**src/rtl/conv_pool_unit.sv**
```systemverilog
// Window consumer: sequential KxK MAC convolution or 2x2 signed max pool, one pixel per window.
// Optional macro CONV_POOL_RELU_EN clamps negative results to zero in both modes.
module conv_pool_unit #(
  parameter int DATA_W = 16,
  parameter int FRAC_W = 8,
  parameter int K      = 5,
  parameter int ACC_W  = 40
) (
  input  logic                  clk,
  input  logic                  rst,
  input  logic                  pooling,
  input  logic                  filter_load,
  input  logic [K*K*DATA_W-1:0] filter_in,
  input  logic                  window_valid,
  input  logic [K*K*DATA_W-1:0] window_in,
  output logic                  next,
  output logic                  result_valid,
  output logic [DATA_W-1:0]     result,
  output logic                  busy
);

  localparam int TAPS  = K * K;
  localparam int TAP_W = $clog2(TAPS);
  localparam int PRD_W = 2 * DATA_W;
  localparam logic [TAP_W-1:0] TAP_LAST = TAP_W'(TAPS - 1);
  localparam logic [TAP_W-1:0] TAP_ONE  = TAP_W'(1);
  localparam logic signed [ACC_W-1:0] ACC_MAX = {{(ACC_W-DATA_W+1){1'b0}}, {(DATA_W-1){1'b1}}};
  localparam logic signed [ACC_W-1:0] ACC_MIN = {{(ACC_W-DATA_W+1){1'b1}}, {(DATA_W-1){1'b0}}};

  typedef enum logic [1:0] {IDLE = 2'd0, MAC = 2'd1, POOL = 2'd2, DONE = 2'd3} state_e;

  state_e                    state_q, state_d;
  logic [TAP_W-1:0]          tap_q, tap_d;
  logic signed [ACC_W-1:0]   acc_q, acc_d;
  logic signed [DATA_W-1:0]  result_q, result_d;
  logic signed [DATA_W-1:0]  win_q  [TAPS];
  logic signed [DATA_W-1:0]  filt_q [TAPS];
  logic signed [PRD_W-1:0]   prod_s;
  logic signed [ACC_W-1:0]   prod_ext_s;
  logic signed [DATA_W-1:0]  pool_max_s;

  // Arithmetic shift floors toward -inf; out-of-range values clamp to the signed pixel limits.
  function automatic logic signed [DATA_W-1:0] scale_sat(input logic signed [ACC_W-1:0] a);
    logic signed [ACC_W-1:0] s;
    s = a >>> FRAC_W;
    if (s > ACC_MAX) begin
      return {1'b0, {(DATA_W-1){1'b1}}};
    end else if (s < ACC_MIN) begin
      return {1'b1, {(DATA_W-1){1'b0}}};
    end else begin
      return s[DATA_W-1:0];
    end
  endfunction

  function automatic logic signed [DATA_W-1:0] relu(input logic signed [DATA_W-1:0] v);
`ifdef CONV_POOL_RELU_EN
    return v[DATA_W-1] ? {DATA_W{1'b0}} : v;
`else
    return v;
`endif
  endfunction

  function automatic logic signed [DATA_W-1:0] smax(input logic signed [DATA_W-1:0] a,
                                                    input logic signed [DATA_W-1:0] b);
    return (a > b) ? a : b;
  endfunction

  assign prod_s     = win_q[tap_q] * filt_q[tap_q];
  assign prod_ext_s = {{(ACC_W-PRD_W){prod_s[PRD_W-1]}}, prod_s};
  assign pool_max_s = smax(smax(win_q[0], win_q[1]), smax(win_q[K], win_q[K+1]));

  assign next         = (state_q == IDLE) & ~rst;
  assign result_valid = (state_q == DONE);
  assign result       = result_q;
  assign busy         = (state_q != IDLE) | (window_valid & next);

  // Next-state, tap sequencing, accumulation and result formation.
  always_comb begin
    state_d  = state_q;
    tap_d    = tap_q;
    acc_d    = acc_q;
    result_d = result_q;
    case (state_q)
      IDLE: begin
        if (window_valid) begin
          if (pooling) begin
            state_d = POOL;
          end else begin
            state_d = MAC;
            tap_d   = {TAP_W{1'b0}};
            acc_d   = {ACC_W{1'b0}};
          end
        end else begin
          state_d = IDLE;
        end
      end
      MAC: begin
        acc_d = acc_q + prod_ext_s;
        if (tap_q == TAP_LAST) begin
          state_d  = DONE;
          result_d = relu(scale_sat(acc_d));
        end else begin
          tap_d = tap_q + TAP_ONE;
        end
      end
      POOL: begin
        result_d = relu(pool_max_s);
        state_d  = DONE;
      end
      DONE: begin
        state_d = IDLE;
      end
      default: begin
        state_d = IDLE;
      end
    endcase
  end

  // Control and datapath registers.
  always_ff @(posedge clk) begin
    if (rst) begin
      state_q  <= IDLE;
      tap_q    <= {TAP_W{1'b0}};
      acc_q    <= {ACC_W{1'b0}};
      result_q <= {DATA_W{1'b0}};
    end else begin
      state_q  <= state_d;
      tap_q    <= tap_d;
      acc_q    <= acc_d;
      result_q <= result_d;
    end
  end

  // Filter and window capture happen only in IDLE, so an in-flight window sees stable operands.
  always_ff @(posedge clk) begin
    if (rst) begin
      for (int i = 0; i < TAPS; i++) begin
        win_q[i]  <= {DATA_W{1'b0}};
        filt_q[i] <= {DATA_W{1'b0}};
      end
    end else if (state_q == IDLE) begin
      for (int i = 0; i < TAPS; i++) begin
        if (filter_load) begin
          filt_q[i] <= filter_in[i*DATA_W +: DATA_W];
        end
        if (window_valid) begin
          win_q[i] <= window_in[i*DATA_W +: DATA_W];
        end
      end
    end
  end

endmodule

```
**config.mk**
```make
export PLATFORM = asap7
export DESIGN_NAME = conv_pool_unit
export DESIGN_NICKNAME = d
export VERILOG_FILES = /design/src/rtl/conv_pool_unit.sv
export SDC_FILE = /design/constraint.sdc
export NUM_CORES = 2
export LEC_CHECK = 0
export BUFFER_PORTS_ARGS = -buffer_cell BUFx2_ASAP7_75t_R
export CORE_UTILIZATION = 60
export CORNER = TC
export DETAILED_ROUTE_END_ITERATION = 16
export MAX_ROUTING_LAYER = M5
export PLACE_DENSITY = 0.91
export SLEW_MARGIN = 30
export SYNTH_ARGS = -nofsm -noshare
export SYNTH_HDL_FRONTEND = slang
export SYNTH_SLANG_ARGS = --single-unit
```
**constraint.sdc**
```tcl
# times in ps, capacitances in fF
create_clock -name clk -period 2590 [get_ports clk]
set_input_delay 259 -clock clk [delete_from_list [all_inputs] [get_ports clk]]
set_output_delay 259 -clock clk [all_outputs]
set_load 5 [all_outputs]
```
# After elaboration in Yosys (flattened, before gate mapping)
# Memory sizes are Yosys's and may differ from the RTL's. A register that Yosys moved wholly into a read port is not among the register bits.
# Cells that the tools add are included.
# totals
ramBits,800
n_memories,2
register_bits,63
elab_cells,165
# mem_list
memory,depth,word_bits,read_ports,rd_ports_with_merged_regs,write_ports,line_no,rtl
filt_q,25,16,1,1,25,37,logic signed [DATA_W-1:0] filt_q [TAPS];
win_q,25,16,5,1,25,36,logic signed [DATA_W-1:0] win_q [TAPS];
# classes
bitwise_logic,54
order_cmp,5
n_reduce_logical,7
addsub,2
multipliers,1
n_mux,82
eq_ne,8
# op_table
op,count
$mux W16,56
$mux W40,2
$pmux W40 S2,1
$or A1 B1 Y1,51
$gt A16 B16 Y1,3
$add A40 B32 Y40,1
$mux W5,7
$gt A32 B16 Y1 const B,1
$lt A32 B16 Y1 const B,1
$mul A16 B16 Y32,1
$pmux W16 S2,1
$mux W1,10
$pmux W5 S2,1
$ne A2 B2 Y1 const B,4
$pmux W2 S4,1
$mux W2,3
$reduce_bool A2 Y1,3
$add A5 B1 Y5 const B,1
$eq A5 B5 Y1 const B,1
$eq A2 B2 Y1 const B,2
$reduce_and A4 Y1,1
$reduce_and A3 Y1,1
$and A1 B1 Y1,2
$eq A2 B1 Y1 const B,1
other kinds (3),3

# Logic depth before layout (Yosys ltp)
# logic_depth
depth_word,7
ltp_mapped,47
ltp_nobuf,37

# Least setup slack after synthesis
# OpenSTA, ideal clock, no wires.
# synth_timing
path_type,register to register
from,register (tool-made name)
to,register result_q[0] (netlist: result[0])
path_buffers,10
slack_ps,1014.0
setup_time_ps,20.0
arrival_time_ps,1556.0
stages_incl_launch_ff,42
path_cell_list,DFFHQNx1 > BUFx3 > BUFx4f > BUFx2 > BUFx2 > BUFx2 > BUFx2 > BUFx2 > BUFx2 > OA211x2 > OR3x1 > AO32x1 > OA21x2 > BUFx2 > XOR2x2 > XOR2x2 > NAND2x1 > FAx1 > (+6 left out) > FAx1 > MAJx2 > MAJx2 > MAJx2 > MAJx2 > MAJx2 > MAJx2 > MAJx2 > INVx1 > AOI21x1 > OA211x2 > AO211x2 > OR5x1 > OR5x1 > OA31x2 > BUFx6f > OA21x2 > OAI22x1
# synth_rtl
item,line_no,rtl
to (signal assigned),125,result_q <= {DATA_W{1'b0}};
to (signal assigned),130,result_q <= result_d;
to (decl),35,"logic signed [DATA_W-1:0] result_q, result_d;"

==> impl_metrics.ini <==
[outcome]
result_of_the_run = finished, final reports clean

[grt]
overflow = 0
global_route_wire_length_before_repair_um = 32200
global_route.usage.total_pct = 22.7
via_count_of_the_first_global_routing_pass = 54700
pin_count_of_the_biggest_net_entering_global_routing = 199

[detailed_routing]
wl_per_cell_um = 3.11
detail_route.wirelength_um = 22400
detailedRoute.firstIterationViolations = 2199
remaining_drc_errors = 0
drt_first_pass_iters = 5
vias = 62900
drtAntennaViolNets = 0
drt-vias-per-instance = 8.75

[cts]
worstSkewPairLatency_ps = 112
clock-root-buffer = BUFx8_ASAP7_75t_R
tritoncts = done
cts_buffer_depth = 3
postCtsSetupBuffers = 0
htreeDepth = 2
cts_sinks = 868
post_cts_hold_buffer_count = 0
post_cts.resized_instances = 0
cts-buffers-inserted = 46
clk_pin_slew_ps = 21

[pwr]
seq_power_share_pct = 20.1
design_power_total_mw = 2.63
power.share.switching_pct = 44.7
max-vdd-ir-drop_uv = 4120
p_int_mw = 1.45
power_density_mw_per_mm2 = 3060
p_sw_mw = 1.18
power_frac_comb_pct = 68.7
clockPowerShare_pct = 11.3
leakagePower_nw = 774

[floorplanning]
floorplan.die.width_um = 38.3
io_pins = 824
die_y_um = 38.3
placement_rows = 134
die_area_mm2 = 0.00146
floorplan.initialDensity_pct = 60.2
design.core.area_mm2 = 0.00131

[place]
gp_routability_congestion = 0.721
dp.final_hpwl_um = 17200
i_o_buffers = 823

[logic_synthesis]
synth.cell_area_um2 = 789
avgSynthCellArea_um2 = 0.124
ys_top_cells_by_area = DFFHQNx1_ASAP7_75t_R, FAx1_ASAP7_75t_R, OA21x2_ASAP7_75t_R
synth_ff_type = DFFHQNx1_ASAP7_75t_R
async_flop_share_pct = 0
synth_cells = 6377
synthMostInstantiatedCell = INVx1_ASAP7_75t_R
syn_nets = 7478
yosys.area.top_type = DFFHQNx1_ASAP7_75t_R
yosys-top-cells-count = INVx1_ASAP7_75t_R, DFFHQNx1_ASAP7_75t_R, OA21x2_ASAP7_75t_R
synthDominantCellAreaShare_pct = 32.1
synthesis.yosys.warnings = 15
postSynthRegisterBits = 868
post_synth_num_cell_types = 48
yosysSeqAreaShare_pct = 32.1

[timing]
skew_ps = 16.9
layout_worst_path_cycle_share_pct = 69.0
worst_slew_pin_slew_ps = 304
report.final.setup_viol = 0
hold_viol_final = 0
setup_repair_after_global_routing_missed_its_margin = no
setup-tns-final_ps = 0
maxSlewViolCount = 0
fmax_mhz = 560
min_period_ps = 1787
relative_slew_slack_pct = 4.95

[final_layout]
syn2layout_area_growth_pct = 9.06
multi_input_comb_area_um2 = 450
layout.filler_cells = 5601
finish.net_count = 7918
drive_gt1_share_pct = 37.4
area.sequential_um2 = 253
insertedDiodeCount = 0

[worst_setup_path]
ff2ff_setup_slack_ps = 803
endpoint = result[0]
critical_path.slowest_cell = DFFHQNx3_ASAP7_75t_R
worstRegToRegCells = 37
timing.setup.critical_path_class = flip-flop to flip-flop
worst-endpoint-arrival_ps = 1874
timing.critical_path.mode_cell = MAJx2_ASAP7_75t_R
worst_setup_path_end_kind = flip-flop
path_max_fanout = 57
timing.critical_path.required_ps = 2677
crit_path_start_kind = flip-flop
timing.critical_path.slowest_cell_delay_ps = 133
timing.rr.end = result[0]

[hold_path]
hp-start = result[0]
hold_path_class = flip-flop to flip-flop

[job]
drv_cap = 0
## flip-flops by register name, summed over array words and instances (netlist names), named ones only
name	count
acc_q	40
filt_q	400
result	16
state_q	2
tap_q	5
win_q	400
## metal layers
metal / up-vias / global-route usage (%) / wire length, um
M4: 909 / 4.89 / 4120
M3: 7014 / 33.8 / 10400
M6: 0 / - / 0
M5: 0 / 5.52 / 1270
M2: 33200 / 41.4 / 6550
M7: - / - / 0
M1: 21800 / - / -
## critical path, delay by kind of cell, from the launching register on
family | cells | cell delay (ps)
AND/OR/NAND/NOR | 4 | 159
adder cells (fa/ha/maj) | 12 | 628
XOR/XNOR | 2 | 71
flip-flops | 1 | 133
AO/OA/AOI/OAI | 12 | 370
buffers and inverters | 7 | 304
## power groups by stage
stage                     clock network (mW)  logic, mW  registers (mW)
after detailed placement                   0       1.77           0.540
final                                  0.297       1.81           0.527
after global routing                   0.305       1.87           0.529
after floorplan                            0       1.58           0.530
after CTS                              0.294       1.78           0.527
after global placement                     0       1.74           0.539
## kinds of logic (layout without fill, tap and decap cells)
kind of cell | count (synthesis) | in the layout | synth area share [%]
AND/OR/NAND/NOR | 1190 | 1190 | 13.5
buffers and inverters | 1592 | 2068 | 10.9
AO/OA/AOI/OAI | 2154 | 2154 | 30.5
XOR/XNOR | 201 | 201 | 4.09
flip-flops | 868 | 868 | 32.1
adder cells (fa/ha/maj) | 372 | 372 | 8.92
## how the worst min path moves through the flow
stage                end  cells after the start
3_5_place_dp   result[3]                      1
3_3_place_gp   result[0]                      1
5_1_grt        result[0]                      1
4_1_cts        result[0]                      1
2_1_floorplan  result[0]                      1
6_report       result[0]                      1
## stage by stage
stage | hold slack, ps | cell area (um2) | utilization, % | instances | setup slack [ps]
finish | 52.8 | 861 | 65.6 | 7189 | 803
global placement | 52.1 | 826 | 63.0 | 7066 | 922
floorplan | 50.5 | 789 | - | 6377 | 1014
CTS | 52.8 | 847 | 64.6 | 7152 | 882
detailed placement | 52.6 | 826 | 63.0 | 7068 | 892
global route | 54.4 | 861 | 65.6 | 7189 | 797
## cell type report
| cell class | instances | share of cell area [%] |
|---|---|---|
| Sequential cell | 868 | 29.4 |
| Clock buffer | 63 | 2.03 |
| Inverter | 1076 | 5.49 |
| Tap cell | 336 | 1.14 |
| Clock inverter | 21 | 0.373 |
| Timing Repair Buffer | 908 | 9.23 |
| Multi-Input combinational cell | 3917 | 52.3 |
## layout by cell type (no fill, tap or decap), types with 6 or more instances in the layout
master,n
INVx1_ASAP7_75t_R,1072
DFFHQNx1_ASAP7_75t_R,863
BUFx2_ASAP7_75t_R,824
OA21x2_ASAP7_75t_R,506
OAI21x1_ASAP7_75t_R,435
AO32x1_ASAP7_75t_R,422
NAND2x1_ASAP7_75t_R,373
AND2x2_ASAP7_75t_R,369
AO21x1_ASAP7_75t_R,316
FAx1_ASAP7_75t_R,296
OA211x2_ASAP7_75t_R,289
XNOR2x2_ASAP7_75t_R,126
OR3x1_ASAP7_75t_R,112
NOR2x1_ASAP7_75t_R,92
AND3x1_ASAP7_75t_R,85
OR2x2_ASAP7_75t_R,83
MAJx2_ASAP7_75t_R,76
XOR2x2_ASAP7_75t_R,72
BUFx16f_ASAP7_75t_R,61
OAI22x1_ASAP7_75t_R,57
AOI21x1_ASAP7_75t_R,41
BUFx3_ASAP7_75t_R,31
OR4x1_ASAP7_75t_R,29
BUFx24_ASAP7_75t_R,20
AO221x1_ASAP7_75t_R,19
BUFx6f_ASAP7_75t_R,16
AND4x1_ASAP7_75t_R,14
INVx3_ASAP7_75t_R,13
AO33x2_ASAP7_75t_R,11
AOI221x1_ASAP7_75t_R,11
NAND3x1_ASAP7_75t_R,10
AO22x1_ASAP7_75t_R,10
OR5x1_ASAP7_75t_R,8
AOI22x1_ASAP7_75t_R,8
BUFx10_ASAP7_75t_R,8
NOR3x1_ASAP7_75t_R,7
AO211x2_ASAP7_75t_R,7
BUFx8_ASAP7_75t_R,6
Note: power is estimated with default switching activity, not from simulation.
